<file path="src/rtl/ai_pilot_pkg.sv">
// dino_ai_pkg: shared definitions for the Dino autopilot.
//   - 3-bit FSM state encoding (localparams plus matching enum type)
//   - CNT_W: width of the hold/delay down-counters
//   - pos_w(): x-position width after dropping CONV LSBs
package dino_ai_pkg;

  localparam int CNT_W = 8;

  localparam logic [2:0] S_RUN        = 3'd0;
  localparam logic [2:0] S_JUMP       = 3'd1;
  localparam logic [2:0] S_DUCK       = 3'd2;
  localparam logic [2:0] S_CRASH_WAIT = 3'd3;
  localparam logic [2:0] S_RESTART    = 3'd4;

  typedef enum logic [2:0] {
    ST_RUN        = S_RUN,
    ST_JUMP       = S_JUMP,
    ST_DUCK       = S_DUCK,
    ST_CRASH_WAIT = S_CRASH_WAIT,
    ST_RESTART    = S_RESTART
  } ai_state_e;

  function automatic int pos_w(input int conv);
    return 10 - conv;
  endfunction

endpackage

</file>
<file path="src/rtl/ai_pilot_if.sv">
// ai_pilot_if: bundle between gamepad/game FSM and the autopilot.
//   master : game side (drives gamepad, obstacles, crash/frozen; reads buttons)
//   slave  : ai_pilot (reads inputs; drives buttons, ai_active[, crash_count])
//   crash_count exists only when AI_STATS_EN is defined.
interface ai_pilot_if #(
  parameter int NUM_OBS = 2,
  parameter int POS_W   = 10
);
  logic                     gamepad_is_present;
  logic                     gamepad_start;
  logic                     gamepad_up;
  logic                     gamepad_down;
  logic [NUM_OBS*POS_W-1:0] obstacle_pos;
  logic [NUM_OBS-1:0]       obstacle_is_bird;
  logic                     crash;
  logic                     game_frozen;
  logic                     button_start;
  logic                     button_up;
  logic                     button_down;
  logic                     ai_active;
`ifdef AI_STATS_EN
  logic [7:0]               crash_count;

  modport master (
    output gamepad_is_present, gamepad_start, gamepad_up, gamepad_down,
    output obstacle_pos, obstacle_is_bird, crash, game_frozen,
    input  button_start, button_up, button_down, ai_active, crash_count
  );
  modport slave (
    input  gamepad_is_present, gamepad_start, gamepad_up, gamepad_down,
    input  obstacle_pos, obstacle_is_bird, crash, game_frozen,
    output button_start, button_up, button_down, ai_active, crash_count
  );
`else
  modport master (
    output gamepad_is_present, gamepad_start, gamepad_up, gamepad_down,
    output obstacle_pos, obstacle_is_bird, crash, game_frozen,
    input  button_start, button_up, button_down, ai_active
  );
  modport slave (
    input  gamepad_is_present, gamepad_start, gamepad_up, gamepad_down,
    input  obstacle_pos, obstacle_is_bird, crash, game_frozen,
    output button_start, button_up, button_down, ai_active
  );
`endif
endinterface

</file>
<file path="src/rtl/ai_pilot_nearest_obstacle.sv">
// ai_nearest_obstacle: combinational pick of the nearest valid obstacle.
//   in : obstacle_pos (NUM_OBS packed POS_W fields), obstacle_is_bird
//   out: target_valid, target_pos, target_is_bird
// A channel is valid when PLAYER_OFFSET < pos < GEN_LINE. Ties on pos go
// to the lowest index, except that a ground obstacle beats a bird.
module ai_nearest_obstacle #(
  parameter int NUM_OBS       = 2,
  parameter int POS_W         = 10,
  parameter int PLAYER_OFFSET = 6,
  parameter int GEN_LINE      = 250
) (
  input  logic [NUM_OBS*POS_W-1:0] obstacle_pos,
  input  logic [NUM_OBS-1:0]       obstacle_is_bird,
  output logic                     target_valid,
  output logic [POS_W-1:0]         target_pos,
  output logic                     target_is_bird
);

  localparam logic [POS_W-1:0] OFF_P = POS_W'(PLAYER_OFFSET);
  localparam logic [POS_W-1:0] GEN_P = POS_W'(GEN_LINE);

  logic [POS_W-1:0] p;
  logic             b;

  always_comb begin
    target_valid   = 1'b0;
    target_pos     = '0;
    target_is_bird = 1'b0;
    p              = '0;
    b              = 1'b0;
    for (int i = 0; i < NUM_OBS; i++) begin
      p = obstacle_pos[i*POS_W +: POS_W];
      b = obstacle_is_bird[i];
      if (p > OFF_P && p < GEN_P) begin
        // strict '<' keeps the lower index on a tie; ground displaces a bird
        if (!target_valid || p < target_pos ||
            (p == target_pos && target_is_bird && !b)) begin
          target_valid   = 1'b1;
          target_pos     = p;
          target_is_bird = b;
        end
      end
    end
  end

endmodule

</file>
<file path="src/rtl/ai_pilot.sv">
// ai_pilot: autonomous Dino player with gamepad pass-through.
//   clk, rst     : clock, asynchronous active-high reset
//   bus (slave)  : gamepad buttons, obstacle positions/types, crash and
//                  game_frozen in; registered button_start/up/down and
//                  ai_active out. With AI_STATS_EN defined, bus also carries
//                  crash_count, a saturating count of crash-caused entries
//                  into CRASH_WAIT (cleared by rst only).
//
// state      | meaning
// RUN        | no buttons; watch for crash/frozen, jump or duck target
// JUMP       | button_up held for JUMP_HOLD cycles
// DUCK       | button_down while a bird target stays within DUCK_THRESH
// CRASH_WAIT | idle RESTART_DELAY cycles, crash/frozen ignored
// RESTART    | button_start for START_PULSE cycles, then RUN or retry
module ai_pilot
  import dino_ai_pkg::*;
#(
  parameter int CONV          = 0,
  parameter int NUM_OBS       = 2,
  parameter int PLAYER_OFFSET = 6,
  parameter int GEN_LINE      = 250,
  parameter int JUMP_THRESH   = 30,
  parameter int DUCK_THRESH   = 40,
  parameter int JUMP_HOLD     = 8,
  parameter int RESTART_DELAY = 60,
  parameter int START_PULSE   = 4
) (
  input  logic    clk,
  input  logic    rst,
  ai_pilot_if.slave bus
);

  localparam int               POS_W  = pos_w(CONV);
  localparam logic [POS_W-1:0] JUMP_P = POS_W'(JUMP_THRESH);
  localparam logic [POS_W-1:0] DUCK_P = POS_W'(DUCK_THRESH);
  localparam logic [CNT_W-1:0] HOLD_C = CNT_W'(JUMP_HOLD);
  localparam logic [CNT_W-1:0] DLY_C  = CNT_W'(RESTART_DELAY);
  localparam logic [CNT_W-1:0] PUL_C  = CNT_W'(START_PULSE);

  ai_state_e        state_q, state_d;
  logic [CNT_W-1:0] cnt_q, cnt_d;
  logic             start_d, up_d, down_d, ai_d;
  logic             tgt_valid, tgt_bird;
  logic [POS_W-1:0] tgt_pos;
  logic             jump_hit, duck_hit;

  ai_nearest_obstacle #(
    .NUM_OBS      (NUM_OBS),
    .POS_W        (POS_W),
    .PLAYER_OFFSET(PLAYER_OFFSET),
    .GEN_LINE     (GEN_LINE)
  ) u_nearest (
    .obstacle_pos    (bus.obstacle_pos),
    .obstacle_is_bird(bus.obstacle_is_bird),
    .target_valid    (tgt_valid),
    .target_pos      (tgt_pos),
    .target_is_bird  (tgt_bird)
  );

  assign jump_hit = tgt_valid && !tgt_bird && (tgt_pos <= JUMP_P);
  assign duck_hit = tgt_valid &&  tgt_bird && (tgt_pos <= DUCK_P);

  always_comb begin
    state_d = state_q;
    cnt_d   = cnt_q;
    start_d = 1'b0;
    up_d    = 1'b0;
    down_d  = 1'b0;
    ai_d    = 1'b1;
    if (bus.gamepad_is_present) begin
      state_d = ST_RUN;
      cnt_d   = '0;
      start_d = bus.gamepad_start;
      up_d    = bus.gamepad_up;
      down_d  = bus.gamepad_down;
      ai_d    = 1'b0;
    end else begin
      unique case (state_q)
        ST_RUN: begin
          if (bus.crash || bus.game_frozen) begin
            state_d = ST_CRASH_WAIT;
            cnt_d   = DLY_C;
          end else if (jump_hit) begin
            state_d = ST_JUMP;
            cnt_d   = HOLD_C;
          end else if (duck_hit) begin
            state_d = ST_DUCK;
          end
        end
        ST_JUMP: begin
          if (bus.crash) begin
            state_d = ST_CRASH_WAIT;
            cnt_d   = DLY_C;
          end else if (cnt_q <= 8'd1) begin
            state_d = ST_RUN;
            cnt_d   = '0;
          end else begin
            cnt_d = cnt_q - 8'd1;
          end
        end
        ST_DUCK: begin
          if (bus.crash) begin
            state_d = ST_CRASH_WAIT;
            cnt_d   = DLY_C;
          end else if (duck_hit) begin
            state_d = ST_DUCK;
          end else if (jump_hit) begin
            state_d = ST_JUMP;
            cnt_d   = HOLD_C;
          end else begin
            state_d = ST_RUN;
          end
        end
        ST_CRASH_WAIT: begin
          if (cnt_q <= 8'd1) begin
            state_d = ST_RESTART;
            cnt_d   = PUL_C;
          end else begin
            cnt_d = cnt_q - 8'd1;
          end
        end
        ST_RESTART: begin
          if (cnt_q > 8'd1) begin
            cnt_d = cnt_q - 8'd1;
          end else if (bus.crash || bus.game_frozen) begin
            // game still not running: wait and press start again
            state_d = ST_CRASH_WAIT;
            cnt_d   = DLY_C;
          end else begin
            state_d = ST_RUN;
            cnt_d   = '0;
          end
        end
        default: begin
          state_d = ST_RUN;
          cnt_d   = '0;
        end
      endcase
      // buttons follow the state being entered so they are registered with it
      start_d = (state_d == ST_RESTART);
      up_d    = (state_d == ST_JUMP);
      down_d  = (state_d == ST_DUCK);
    end
  end

  always_ff @(posedge clk or posedge rst) begin
    if (rst) begin
      state_q          <= ST_RUN;
      cnt_q            <= '0;
      bus.button_start <= 1'b0;
      bus.button_up    <= 1'b0;
      bus.button_down  <= 1'b0;
      bus.ai_active    <= 1'b0;
    end else begin
      state_q          <= state_d;
      cnt_q            <= cnt_d;
      bus.button_start <= start_d;
      bus.button_up    <= up_d;
      bus.button_down  <= down_d;
      bus.ai_active    <= ai_d;
    end
  end

`ifdef AI_STATS_EN
  logic crash_inc;

  // only crash (not game_frozen) out of an active-play state counts
  assign crash_inc = !bus.gamepad_is_present && bus.crash &&
                     (state_q == ST_RUN || state_q == ST_JUMP || state_q == ST_DUCK) &&
                     (state_d == ST_CRASH_WAIT);

  always_ff @(posedge clk or posedge rst) begin
    if (rst) begin
      bus.crash_count <= '0;
    end else if (crash_inc && bus.crash_count != 8'hFF) begin
      bus.crash_count <= bus.crash_count + 8'd1;
    end
  end
`endif

endmodule

</file>
<file path="src/flat_wrapper.sv">
// flat-port wrapper written by rule: the top's interface ports become plain ports
module ai_pilot_flat import dino_ai_pkg::*;
#(
  parameter int CONV          = 0,
  parameter int NUM_OBS       = 2,
  parameter int PLAYER_OFFSET = 6,
  parameter int GEN_LINE      = 250,
  parameter int JUMP_THRESH   = 30,
  parameter int DUCK_THRESH   = 40,
  parameter int JUMP_HOLD     = 8,
  parameter int RESTART_DELAY = 60,
  parameter int START_PULSE   = 4
)
  (clk, rst, bus_gamepad_is_present, bus_gamepad_start, bus_gamepad_up, bus_gamepad_down, bus_obstacle_pos, bus_obstacle_is_bird, bus_crash, bus_game_frozen, bus_button_start, bus_button_up, bus_button_down, bus_ai_active);
  ai_pilot_if #(.NUM_OBS(NUM_OBS), .POS_W(10)) bus_i ();
  input  logic clk;
  input  logic rst;
  input wire logic [$bits(bus_i.gamepad_is_present)-1:0] bus_gamepad_is_present;
  input wire logic [$bits(bus_i.gamepad_start)-1:0] bus_gamepad_start;
  input wire logic [$bits(bus_i.gamepad_up)-1:0] bus_gamepad_up;
  input wire logic [$bits(bus_i.gamepad_down)-1:0] bus_gamepad_down;
  input wire logic [$bits(bus_i.obstacle_pos)-1:0] bus_obstacle_pos;
  input wire logic [$bits(bus_i.obstacle_is_bird)-1:0] bus_obstacle_is_bird;
  input wire logic [$bits(bus_i.crash)-1:0] bus_crash;
  input wire logic [$bits(bus_i.game_frozen)-1:0] bus_game_frozen;
  output wire logic [$bits(bus_i.button_start)-1:0] bus_button_start;
  output wire logic [$bits(bus_i.button_up)-1:0] bus_button_up;
  output wire logic [$bits(bus_i.button_down)-1:0] bus_button_down;
  output wire logic [$bits(bus_i.ai_active)-1:0] bus_ai_active;
  assign bus_i.gamepad_is_present = bus_gamepad_is_present;
  assign bus_i.gamepad_start = bus_gamepad_start;
  assign bus_i.gamepad_up = bus_gamepad_up;
  assign bus_i.gamepad_down = bus_gamepad_down;
  assign bus_i.obstacle_pos = bus_obstacle_pos;
  assign bus_i.obstacle_is_bird = bus_obstacle_is_bird;
  assign bus_i.crash = bus_crash;
  assign bus_i.game_frozen = bus_game_frozen;
  assign bus_button_start = bus_i.button_start;
  assign bus_button_up = bus_i.button_up;
  assign bus_button_down = bus_i.button_down;
  assign bus_ai_active = bus_i.ai_active;
  ai_pilot #(.CONV(CONV), .NUM_OBS(NUM_OBS), .PLAYER_OFFSET(PLAYER_OFFSET), .GEN_LINE(GEN_LINE), .JUMP_THRESH(JUMP_THRESH), .DUCK_THRESH(DUCK_THRESH), .JUMP_HOLD(JUMP_HOLD), .RESTART_DELAY(RESTART_DELAY), .START_PULSE(START_PULSE)) u_core (.clk(clk), .rst(rst), .bus(bus_i));
endmodule
</file>
<file path="config.mk">
export PLATFORM = ihp-sg13g2
export DESIGN_NAME = ai_pilot_flat
export DESIGN_NICKNAME = d
export VERILOG_FILES = /design/src/rtl/ai_pilot_pkg.sv /design/src/rtl/ai_pilot_if.sv /design/src/rtl/ai_pilot_nearest_obstacle.sv /design/src/rtl/ai_pilot.sv /design/src/flat_wrapper.sv
export SDC_FILE = /design/constraint.sdc
export NUM_CORES = 1
export LEC_CHECK = 0
export ABC_AREA = 1
export BUFFER_PORTS_ARGS = -buffer_cell sg13g2_buf_2
export CELL_PAD_IN_SITES_DETAIL_PLACEMENT = 1
export CELL_PAD_IN_SITES_GLOBAL_PLACEMENT = 2
export CORE_UTILIZATION = 32
export DETAILED_ROUTE_END_ITERATION = 16
export PLACE_DENSITY = 0.8
export SLEW_MARGIN = 40
export SYNTH_ARGS = -nofsm -noshare
export SYNTH_HDL_FRONTEND = slang
export SYNTH_SLANG_ARGS = --single-unit
</file>
<file path="constraint.sdc">
create_clock -name clk -period 2 [get_ports clk]
set_input_delay 0 -clock clk [delete_from_list [all_inputs] [get_ports clk]]
set_output_delay 0 -clock clk [all_outputs]
set_load 0.02 [all_outputs]
</file>
==> results of run 1 <==
[sequential cells by signal, indices dropped and copies added, names as in the netlist]
register,cells
u_core.bus.ai_active,1
u_core.cnt_q,8
u_core.bus.button_down,1
u_core.state_q,3
u_core.bus.button_start,1
u_core.bus.button_up,1
[synth_stat cells, drive strengths merged]
cell type | instances | area, sq um
a21o | 1 | 12.70
a21oi | 20 | 186.9
a221oi | 1 | 14.52
a22oi | 3 | 32.55
and2 | 2 | 18.14
buf | 4 | 47.17
dfrbpq | 15 | 734.8
inv | 36 | 196.0
nand2 | 63 | 479.0
nand2b | 5 | 45.36
nand3 | 18 | 163.3
nand3b | 1 | 12.70
nand4 | 8 | 87.09
nor2 | 35 | 268.5
nor2b | 14 | 137.9
nor3 | 13 | 139.7
nor4 | 3 | 32.66
o21ai | 15 | 136.1
or2 | 1 | 9.072
xnor2 | 1 | 14.52
xor2 | 1 | 14.52
[power breakdown]
part           switching, W  internal, W  total (W)
clock             0.0000710    0.0000929   0.000164
sequential        0.0000528     0.000552   0.000605
combinational      0.000422     0.000283   0.000705
total              0.000546     0.000928    0.00147
[metal layers]
layer   GRT usage, %  vias to the layer above  part of all wire, %
Metal5             0                        -                    0
Metal4             0                        0                  1.6
Metal3         8.370                       21                   37
Metal2         17.27                      837                   61
Metal1             -                     1062                    -
[path summary, 6_finish.rpt]
| kind | slack [ns] | depth (start not counted) | from | endpoint |
|---|---|---|---|---|
| max | -0.05 | 26 | bus_obstacle_pos[1] | u_core.cnt_q[7]$_DFFE_PP0P_ |
| max reg2reg | 0.50 | 10 | u_core.cnt_q[3]$_DFFE_PP0P_ | u_core.bus.button_down$_DFF_PP0_ |
| max in group asynchronous | 1.51 | 3 | rst | u_core.cnt_q[6]$_DFFE_PP0P_ |
| min in group asynchronous | 0.19 | 2 | rst | u_core.bus.ai_active$_DFF_PP0_ |
| min reg2reg | 0.29 | 2 | u_core.cnt_q[7]$_DFFE_PP0P_ | u_core.cnt_q[7]$_DFFE_PP0P_ |
| min | 0.05 | 4 | bus_gamepad_up | u_core.bus.button_up$_DFF_PP0_ |
[per-stage QoR]
stage                     hold slack, ns  power, W  setup TNS [ns]
after global placement            0.1746  0.001228          -1.547
after floorplan                  0.06123  0.001045               0
final                            0.05312  0.001474         -0.1962
after detailed placement          0.1757  0.001232          -1.857
after CTS                        0.05028  0.001405               0
after global routing             0.03931  0.001589          -2.391
[final cells by class]
type	instances	area, sq um	share of cell area (%)
clock inverter	1	5.443	0.1413
clock buffer	5	72.58	1.884
inverter	36	196.0	5.087
multi-input combinational	205	1943	50.45
timing repair buffer	98	899.9	23.36
sequential	15	734.8	19.08
[critical path: stages]
cell and delay [ns]:
sg13g2_buf_16 0.06, sg13g2_nor2_2 0.06, sg13g2_nor2_2 0.05, sg13g2_a21oi_2 0.15
sg13g2_buf_1 0.11, sg13g2_nand3_1 0.09, sg13g2_buf_4 0.10, sg13g2_nand2_1 0.04
sg13g2_nand2_2 0.06, sg13g2_nor2_2 0.07, sg13g2_nand3_1 0.09, sg13g2_nor2b_1 0.07
sg13g2_nor2b_1 0.05, sg13g2_nand2_2 0.04, sg13g2_nand2_2 0.07, sg13g2_buf_8 0.11
sg13g2_o21ai_1 0.14, sg13g2_nand2_2 0.08, sg13g2_nor3_2 0.11, sg13g2_nand2_2 0.10
sg13g2_buf_1 0.08, sg13g2_nand3_1 0.05, sg13g2_o21ai_1 0.08, sg13g2_buf_2 0.11
sg13g2_a21oi_1 0.09, sg13g2_nor3_2 0.04
[cells by family (layout without fill, tap and decap cells)]
logic type             Yosys count  after routing  share of synthesized area, %
AO/OA/AOI/OAI                   40             40                         13.75
XOR/XNOR                         2              2                         1.043
buffers and inverters           40            140                         8.736
flip-flops                      15             15                         26.40
AND/OR/NAND/NOR                163            163                         50.07
[what timing repair did]
item | CTS | global route
endpoints found under the setup margin | 2 | 12
pin swaps | 2 | 19
gates resized for setup | 2 | 35
hold buffers | 3 | 0
endpoints found under the hold margin | 4 | 0
setup buffers | 2 | 17
==> out/metrics.yaml, run 1 <==
worst_setup_path:
  path_max_fanout: 8
  critical_path.endpoint_type: "flop"
  worst_ep_arrival_time_ns: 2.11
  worst_setup_path_start_kind: "primary input"
  critical_path_required_ns: 2.07
  timing_worst_setup_path_type: "in -> reg"
clocking:
  cts.clk_slew.worst_paths_ns: 0.03
  clk-insertion-delay-late_ns: 0.18
  cts_num_sinks: 15
  cts_max_level: 2
  ctsLongestPathBuffers: 2
  root_buffer: "sg13g2_buf_4"
  clock_tree_from_tritoncts: "done"
  cts_made_buffers: 5
run_status:
  outcome: "finished, violations left"
  failed_checks: "negative setup slack"
cells_and_area:
  nNetsFinal: 391
  area_growth_from_synthesis_to_layout_pct: 38.40
  final_cells: 360
  fillCellCount: 680
  fin_util_pct: 45.83
  final_common_cell: "sg13g2_buf_1"
  n_antenna_cell: 0
  fin_area_sq_um: 3852
  drive_gt1_share_pct: 25.83
  most_frequent_cells_in_the_layout: "sg13g2_buf_1, sg13g2_nand2_1, sg13g2_inv_1, sg13g2_buf_2, sg13g2_nor2_1"
synthesis:
  synthesis.nets: 290
  post_synth_inst_count: 260
  mappedNetlistArea_sq_um: 2783
  syn_area_per_cell_sq_um: 10.70
  yosys.cell_types.count: 28
  synth.ff_latch_count: 15
  ys_warn_count: 1
  sequential_area_share_after_synthesis_pct: 26.40
routing:
  detail_route.first_pass.iterations: 4
  drt_iter0_markers: 71
  route.detailed.wl_per_inst_um: 20.30
  wl_metal4_um: 117
  routedLengthmetal2_um: 4475
  drc: 0
  metal3_wirelength_um: 2713
  final_antenna_net_count: 0
  route.detailed.vias_per_inst: 5.333
  routed_wirelength_um: 7307
  detailroute.via_count: 1920
floorplan:
  floorplan.die_area_sq_um: 16450
  row_count: 24
  n_tap_cell: 0
  start_util_pct: 33.12
  die_h_um: 128.3
  ioPinCount: 34
  chipWidth_um: 128.3
  core_sq_um: 8404
sta:
  timing.final.crit_period_ns: 2.046
  setup_viol: 7
  finalMaxSlewViolations: 0
  finalHoldViolCount: 0
  post-route-worst-setup-slack_ns: -0.04624
  timing_worst_slew_pin_value_ns: 0.3107
  grt_setup_unrepaired: "true"
  post_route_fraction_of_the_period_consumed_by_the_critical_path_pct: 102.3
  drv_fanout: 0
  timing.max_slew.rel_slack_pct: 87.61
  finalClockSkew_ns: 0.002066
  max_freq_mhz: 488.7
grt:
  pin_count_of_the_biggest_net_entering_global_routing: 9
  grtUsageTotal_pct: 6.139
  number_of_antenna_violations_at_the_first_check_in_global_routing: 0
  first_global_vias: 1951
  grt_first_pass_wirelength_um: 11350
  grt.overflow.total: 0
power_and_ir_drop:
  total_leakage_power_nw: 260.0
  power.density_cell_area_nw_per_um2: 382.7
  vdd_drop_max_mv: 5.848
worst_hold_path:
  hold_path_class: "in -> reg"
placed_design:
  placed_cell_area_sq_um: 3375
  placed_cells: 332
  gp_congestion: 0.4922
  hpwlAfterDp_um: 5790
  place.port_buffers: 33
  place_ws_ns: -0.2132
run:
  max_cap_violations: 0
(Power assumes the default switching activity.)
==> run 2: changes to the inputs <==
--- a/config.mk
+++ b/config.mk
@@ -10,7 +10,8 @@
 export CELL_PAD_IN_SITES_DETAIL_PLACEMENT = 1
 export CELL_PAD_IN_SITES_GLOBAL_PLACEMENT = 2
-export CORE_UTILIZATION = 32
+export CORE_MARGIN = 24
+export CORE_UTILIZATION = 35
 export DETAILED_ROUTE_END_ITERATION = 16
-export PLACE_DENSITY = 0.8
+export PLACE_DENSITY = 0.86
 export SLEW_MARGIN = 40
 export SYNTH_ARGS = -nofsm -noshare
==> constraint.sdc (replaced) <==
create_clock -name clk -period 2.5 [get_ports clk]
set_input_delay 0.375 -clock clk [delete_from_list [all_inputs] [get_ports clk]]
set_output_delay 0.375 -clock clk [all_outputs]
set_load 0.02 [all_outputs]
==> out/metrics.yaml, run 2 (synthesis gave the netlist of run 1 again) <==
clocking:
  cts.clk_slew.worst_paths_ns: 0.04  # about the same
  clk-insertion-delay-late_ns: 0.19  # about the same
  root_buffer: "sg13g2_buf_4"
  hold_buffers: 0  # -3
  ctsLongestPathBuffers: 2  # unchanged
  cts_num_sinks: 15  # unchanged
  cts_made_buffers: 5  # unchanged
  cts_max_level: 2  # unchanged
  clock_tree_from_tritoncts: "done"
cells_and_area:
  drive_gt1_share_pct: 28.14  # +2.3 points
  reg_top3: "u_core.cnt_q: 8 flops, u_core.state_q: 3 flops"
  largest_register_ffs: 8  # unchanged
  nNetsFinal: 365  # -6.6%
  final_common_cell: "sg13g2_nand2_1"
  most_frequent_cells_in_the_layout: "sg13g2_nand2_1, sg13g2_inv_1, sg13g2_buf_2, sg13g2_buf_1, sg13g2_nor2_1"
  area_growth_from_synthesis_to_layout_pct: 32.33
  n_antenna_cell: 0  # unchanged
  fillCellCount: 605  # -11%
  top_register: "u_core.cnt_q"
placed_design:
  place.port_buffers: 33  # unchanged
  hpwlAfterDp_um: 6050  # +4.5%
  place_ws_ns: -0.1281  # +0.08514 ns
  gp_congestion: 0.4802  # -2.4%
grt:
  gr-max-usage-layer: "Metal2"
  pin_count_of_the_biggest_net_entering_global_routing: 9  # unchanged
  grt.metal3_usage_pct: 7.642  # -0.73 points
  grt_util_metal4_pct: 0  # unchanged
  grt_first_pass_wirelength_um: 11550  # +1.8%
  grtUsageTotal_pct: 5.214  # -0.93 points
  grt.overflow.total: 0  # unchanged
  first_global_vias: 1923  # -1.4%
  grt.metal2_usage_pct: 13.93  # -3.3 points
  number_of_antenna_violations_at_the_first_check_in_global_routing: 0  # unchanged
worst_setup_path:
  path_max_fanout: 8  # unchanged
  top_cell_by_count_worst_path: "sg13g2_nand2_2"
  worst_ep_arrival_time_ns: 2.50  # +0.39 ns
  critPathSlowestCell: "sg13g2_o21ai_1"
  critical_path_required_ns: 2.56  # +0.49 ns
  critical_path.endpoint_type: "flop"
  timing_worst_setup_path_type: "in -> reg"
  worst_setup_path_start_kind: "primary input"
  critical-path-max-stage-delay_ns: 0.16  # about the same
  worst_r2r_setup_slack_ns: 0.95  # +0.45 ns
routing:
  detailroute.via_count: 1878  # -2.2%
  route.detailed.wl_per_inst_um: 22.26  # +9.7%
  drc: 0  # unchanged
  final_antenna_net_count: 0  # unchanged
  drt_iter0_markers: 137  # +93%
  route.detailed.vias_per_inst: 5.623  # +5.4%
  routed_wirelength_um: 7435  # +1.8%
  detail_route.first_pass.iterations: 4  # unchanged
power_and_ir_drop:
  internal_power_w: 0.0007387  # -20%
  switching_share_pct: 37.52  # +0.51 points
  clock_power_share_pct: 11.1  # about the same
  power.density_cell_area_nw_per_um2: 321.1  # -16%
  power.sequential.fraction_pct: 41.0  # about the same
  report.power.total_w: 0.001183  # -20%
  power_dissipated_by_switching_net_loads_w: 0.0004437  # -19%
  vdd_drop_max_mv: 4.613  # -21%
  share_comb_of_total_power_pct: 47.9  # about the same
  total_leakage_power_nw: 207.2  # -20%
floorplan:
  core_sq_um: 7385  # -12%
  chipWidth_um: 137.2  # +7.0%
  n_tap_cell: 0  # unchanged
  ioPinCount: 34  # unchanged
  floorplan.die_area_sq_um: 18820  # +14%
  row_count: 22  # -8.3%
  start_util_pct: 37.69  # +4.6 points
  die_h_um: 137.2  # +7.0%
sta:
  timing.final.crit_period_ns: 2.443
  finalMaxSlewViolations: 0  # unchanged
  drv_fanout: 0  # unchanged
  finalClockSkew_ns: 0.004107  # +0.002041 ns
  holdWs_ns: 0.3006  # +0.2475 ns
  post_route_fraction_of_the_period_consumed_by_the_critical_path_pct: 97.72
  timing_worst_slew_pin_value_ns: 0.2757  # -0.03507 ns
  setup_total_negative_slack_ns: 0  # +0.1962 ns
  setup_viol: 0  # -7
  timing.max_slew.rel_slack_pct: 89.01  # +1.4 points
  finalHoldViolCount: 0  # unchanged
  max_freq_mhz: 409.3
  grt_setup_unrepaired: "true"
  post-route-worst-setup-slack_ns: 0.05689  # +0.1031 ns
run_status:
  outcome: "finished, final reports clean"
worst_hold_path:
  hold_path_class: "reg -> reg"
run:
  max_cap_violations: 0  # unchanged
-- run 2: changes by cell type in the layout (fill, tap and decap cells not counted), sizes merged --
cell,delta
dlygate4sd3,-3
buf,-23
-- run 2: repair_timing --
action | in CTS | in global routing
resized for setup | 0 | 42
setup endpoints to repair | 0 | 11
setup buffers | 0 | 12
-- run 2: critical path, delay by kind of cell --
family,cells,cell delay [ns]
simple gates,14,1.06
compound gates,5,0.56
buf+inv,6,0.50
-- run 2: metrics by stage --
step	std cells	utilization, %	cell area (sq um)
global placement	316	44.03	3251
CTS	322	45.09	3329
floorplan	260	-	2783
global route	334	49.88	3683
finish	334	49.88	3683
detailed placement	316	44.03	3251
-- run 2: layer usage --
layer / routed length [um] / part of all wire (%)
Metal5: 0 / 0
Metal4: 194 / 2.6
Metal3: 2883 / 39
Metal2: 4357 / 59
-- run 2: final cells by class --
| class | instances | area [sq um] | share of cell area (%) |
|---|---|---|---|
| sequential | 15 | 734.8 | 19.95 |
| multi-input combinational | 205 | 1952 | 53.00 |
| clock inverter | 1 | 5.443 | 0.1478 |
| clock buffer | 5 | 72.58 | 1.970 |
| inverter | 36 | 197.8 | 5.369 |
| timing repair buffer | 72 | 720.3 | 19.56 |
-- run 2: worst paths after layout --
check | depth (start not counted) | endpoint | startpoint
setup reg to reg | 10 | u_core.bus.button_down$_DFF_PP0_ | u_core.cnt_q[3]$_DFFE_PP0P_
hold / removal | 2 | u_core.cnt_q[7]$_DFFE_PP0P_ | u_core.cnt_q[7]$_DFFE_PP0P_
hold reg to reg | 2 | u_core.cnt_q[7]$_DFFE_PP0P_ | u_core.cnt_q[7]$_DFFE_PP0P_
setup / recovery | 25 | u_core.cnt_q[5]$_DFFE_PP0P_ | bus_obstacle_pos[1]
max in group asynchronous | 3 | u_core.cnt_q[0]$_DFFE_PP0P_ | rst
min in group asynchronous | 2 | u_core.bus.button_down$_DFF_PP0_ | rst
-- run 2: power groups by stage --
stage / Clock (W) / Combinational [W] / Sequential [W]
CTS: 0.000134 / 0.000501 / 0.000485
floorplan: 0 / 0.000348 / 0.000488
global route: 0.000146 / 0.000632 / 0.000495
global placement: 0 / 0.000488 / 0.000487
detailed placement: 0 / 0.000498 / 0.000489
finish: 0.000131 / 0.000566 / 0.000485
==> run 3: changes to the inputs <==
BUFFER_PORTS_ARGS = not set   (was -buffer_cell sg13g2_buf_2)
CAP_MARGIN = 20   (was not set)
DONT_BUFFER_PORTS = 1   (was not set)
PLACE_DENSITY = 0.78   (was 0.86)
clock period = 2.4 ns   (was 2.5 ns; I/O delays follow)
==> out/metrics.yaml, run 3 (synthesis gave the netlist of run 1 again) <==
worst_setup_path:
  cells_along_the_critical_path: "nor2_2 -> nor2_2 -> a21oi_2 -> buf_2 -> buf_1 -> nand4_1 -> a21oi_1 -> inv_1 -> nand4_1 -> nand2_1 -> nand2_2 -> nand2_2 -> buf_8 -> o21ai_1 -> nand2_1 -> nor3_2 -> nand2_2 -> nand2_2 -> nand4_1 -> nand2_2 -> nand2_1 -> nand3_1 -> nand2_1"
  cp_num_buf_inv: 4  # -2
  top_cell_by_count_worst_path: "sg13g2_nand2_2"
  timing_worst_setup_path_type: "in -> reg"
  critical_path_required_ns: 2.46  # -0.10 ns
  worst_setup_path_start_kind: "primary input"
  worst_r2r_setup_slack_ns: 0.88  # -0.07 ns
  worst_ep_arrival_time_ns: 2.35  # -0.15 ns
  crit-reg2reg-capture: "u_core.bus.button_down$_DFF_PP0_"
  critical_path.endpoint_type: "flop"
  critPathSlowestCell: "sg13g2_nand4_1"
  critical-path-max-stage-delay_ns: 0.16  # about the same
  path_max_fanout: 8  # unchanged
  worst_r2r_startpoint: "u_core.cnt_q[3]$_DFFE_PP0P_"
  ff2ff_path_depth: 10  # unchanged
  crit_family: "simple AND/OR/NAND/NOR gates"
cells_and_area:
  reg_top3: "u_core.cnt_q: 8 flops, u_core.state_q: 3 flops"
  multi_input_comb_area_sq_um: 1860  # -4.7%
  fin_area_sq_um: 3199  # -13%
  largest_register_ffs: 8  # unchanged
  final_cells: 300  # -10%
  fillCellCount: 612  # +1.2%
  most_frequent_cells_in_the_layout: "sg13g2_nand2_1, sg13g2_inv_1, sg13g2_buf_1, sg13g2_nor2_1, sg13g2_nand3_1"
  area_growth_from_synthesis_to_layout_pct: 14.93
  top_register: "u_core.cnt_q"
  n_antenna_cell: 0  # unchanged
  nNetsFinal: 331  # -9.3%
  drive_gt1_share_pct: 12.67  # -15 points
  final_common_cell: "sg13g2_nand2_1"
  sequential_cell_area_sq_um: 734.8  # unchanged
power_and_ir_drop:
  vdd_drop_max_mv: 5.925  # +28%
  power.density_cell_area_nw_per_um2: 362.2  # +13%
  total_leakage_power_nw: 237.7  # +15%
clocking:
  cts_num_sinks: 15  # unchanged
  cts_made_buffers: 5  # unchanged
  root_buffer: "sg13g2_buf_4"
  cts_max_level: 2  # unchanged
  hold_buffers: 0  # unchanged
  clk-insertion-delay-late_ns: 0.18  # about the same
  clock_tree_from_tritoncts: "done"
  cts.clk_slew.worst_paths_ns: 0.04  # about the same
  ctsLongestPathBuffers: 2  # unchanged
worst_hold_path:
  min_delay_worst_endpoint: "u_core.cnt_q[3]$_DFFE_PP0P_"
  worstHoldStart: "bus_gamepad_is_present"
  whs_path_depth: 1  # -1
  hold_path_class: "in -> reg"
routing:
  drt_iter0_markers: 75  # -45%
  route.detailed.vias_per_inst: 5.713  # +1.6%
  detailroute.via_count: 1714  # -8.7%
  final_antenna_net_count: 0  # unchanged
  detail_route.first_pass.iterations: 4  # unchanged
  route.detailed.wl_per_inst_um: 23.76  # +6.8%
  drc: 0  # unchanged
  routed_wirelength_um: 7129  # -4.1%
sta:
  timing_worst_slew_pin_value_ns: 0.2853  # +0.009671 ns
  holdWs_ns: 0.2280  # -0.07266 ns
  finalHoldViolCount: 0  # unchanged
  grt_setup_unrepaired: "true"
  setup_viol: 0  # unchanged
  post_route_fraction_of_the_period_consumed_by_the_critical_path_pct: 95.42
  setup_total_negative_slack_ns: 0  # unchanged
  max_freq_mhz: 436.7
  timing.max_slew.rel_slack_pct: 88.62  # -0.39 points
  post-route-worst-setup-slack_ns: 0.1100  # +0.05309 ns
  finalClockSkew_ns: 0.003826  # -0.0002808 ns
  timing.final.crit_period_ns: 2.290
  finalMaxSlewViolations: 0  # unchanged
  drv_fanout: 0  # unchanged
floorplan:
  row_count: 22  # unchanged
  chipWidth_um: 137.2  # unchanged
  start_util_pct: 37.69  # unchanged
  die_h_um: 137.2  # unchanged
  n_tap_cell: 0  # unchanged
  floorplan.die_area_sq_um: 18820  # unchanged
  ioPinCount: 34  # unchanged
  core_sq_um: 7385  # unchanged
grt:
  number_of_antenna_violations_at_the_first_check_in_global_routing: 0  # unchanged
  grtUsageTotal_pct: 5.131  # -0.083 points
  pin_count_of_the_biggest_net_entering_global_routing: 14  # +5
  first_global_vias: 1873  # -2.6%
  grt.overflow.total: 0  # unchanged
  grt_first_pass_wirelength_um: 11350  # -1.7%
placed_design:
  place.port_buffers: 0  # -100%
  place_ws_ns: -0.08775  # +0.04035 ns
  hpwlAfterDp_um: 6120  # +1.1%
  placed_cell_area_sq_um: 3019  # -7.1%
  placed_cells: 290  # -8.2%
  gp_congestion: 0.5057  # +5.3%
run_status:
  outcome: "finished, final reports clean"
run:
  max_cap_violations: 0  # unchanged
==> run 3: cell count changes in the layout (fill, tap and decap cells not counted), moves of 3 or more <==
cell,change
sg13g2_a21oi_1,+5
sg13g2_a21oi_2,-5
sg13g2_buf_2,-31
sg13g2_buf_8,-3
sg13g2_nand2_1,+11
sg13g2_nand2_2,-11
==> run 3: metrics by stage <==
step	util, %	total power (W)
floorplan	-	0.0008705
global placement	40.88	0.0009914
detailed placement	40.88	0.001003
CTS	41.94	0.001142
global route	43.32	0.001251
finish	43.32	0.001158
==> run 3: what timing repair did <==
action | CTS | global route
gates resized for setup | 0 | 13
endpoints found under the setup margin | 0 | 11
setup buffers | 0 | 4
==> run 3: final cells by class <==
cell class / count / share of cell area, %
clock buffer: 5 / 2.269
inverter: 36 / 6.126
sequential: 15 / 22.97
multi-input combinational: 205 / 58.14
timing repair buffer: 38 / 10.32
clock inverter: 1 / 0.1702
==> run 3: worst max path at each step <==
| stage | end | slack, ns | depth (start not counted) | startpoint |
|---|---|---|---|---|
| floorplan | u_core.bus.button_down$_DFF_PP0_ | 0.26 | 25 | bus_obstacle_pos[9] |
| global placement | u_core.bus.button_down$_DFF_PP0_ | -0.03 | 24 | bus_obstacle_pos[2] |
| detailed placement | u_core.bus.button_down$_DFF_PP0_ | -0.09 | 27 | bus_obstacle_pos[4] |
| CTS | u_core.bus.button_down$_DFF_PP0_ | 0.1 | 27 | bus_obstacle_pos[4] |
| global route | u_core.bus.button_down$_DFF_PP0_ | -0.12 | 26 | bus_obstacle_pos[7] |
| finish | u_core.bus.button_down$_DFF_PP0_ | 0.11 | 23 | bus_obstacle_pos[2] |
==> run 3: power breakdown <==
group	switching [W]	internal, W	total (W)
clock	0.0000589	0.0000774	0.000137
combinational	0.000306	0.000192	0.000498
sequential	0.0000633	0.000460	0.000524
total	0.000429	0.000730	0.00116
==> run 3: worst register-to-register path, stage by stage (launching register included) <==
cell,delay [ns]
sg13g2_dfrbpq_1,0.21
sg13g2_nor4_1,0.27
sg13g2_and2_1,0.22
sg13g2_nand3b_1,0.10
sg13g2_nand2_1,0.12
sg13g2_inv_1,0.08
sg13g2_o21ai_1,0.08
sg13g2_a22oi_1,0.12
sg13g2_nand2_1,0.07
sg13g2_nand3_1,0.09
sg13g2_nand2_1,0.05
==> run 3: layer usage <==
layer | vias up | part of all wire, % | wire [um] | track usage (%)
Metal5 | - | 0.29 | 21 | 0
Metal4 | 2 | 0.39 | 28 | 0
Metal3 | 9 | 52 | 3732 | 10.08
Metal2 | 763 | 47 | 3347 | 10.41
Metal1 | 940 | - | - | -
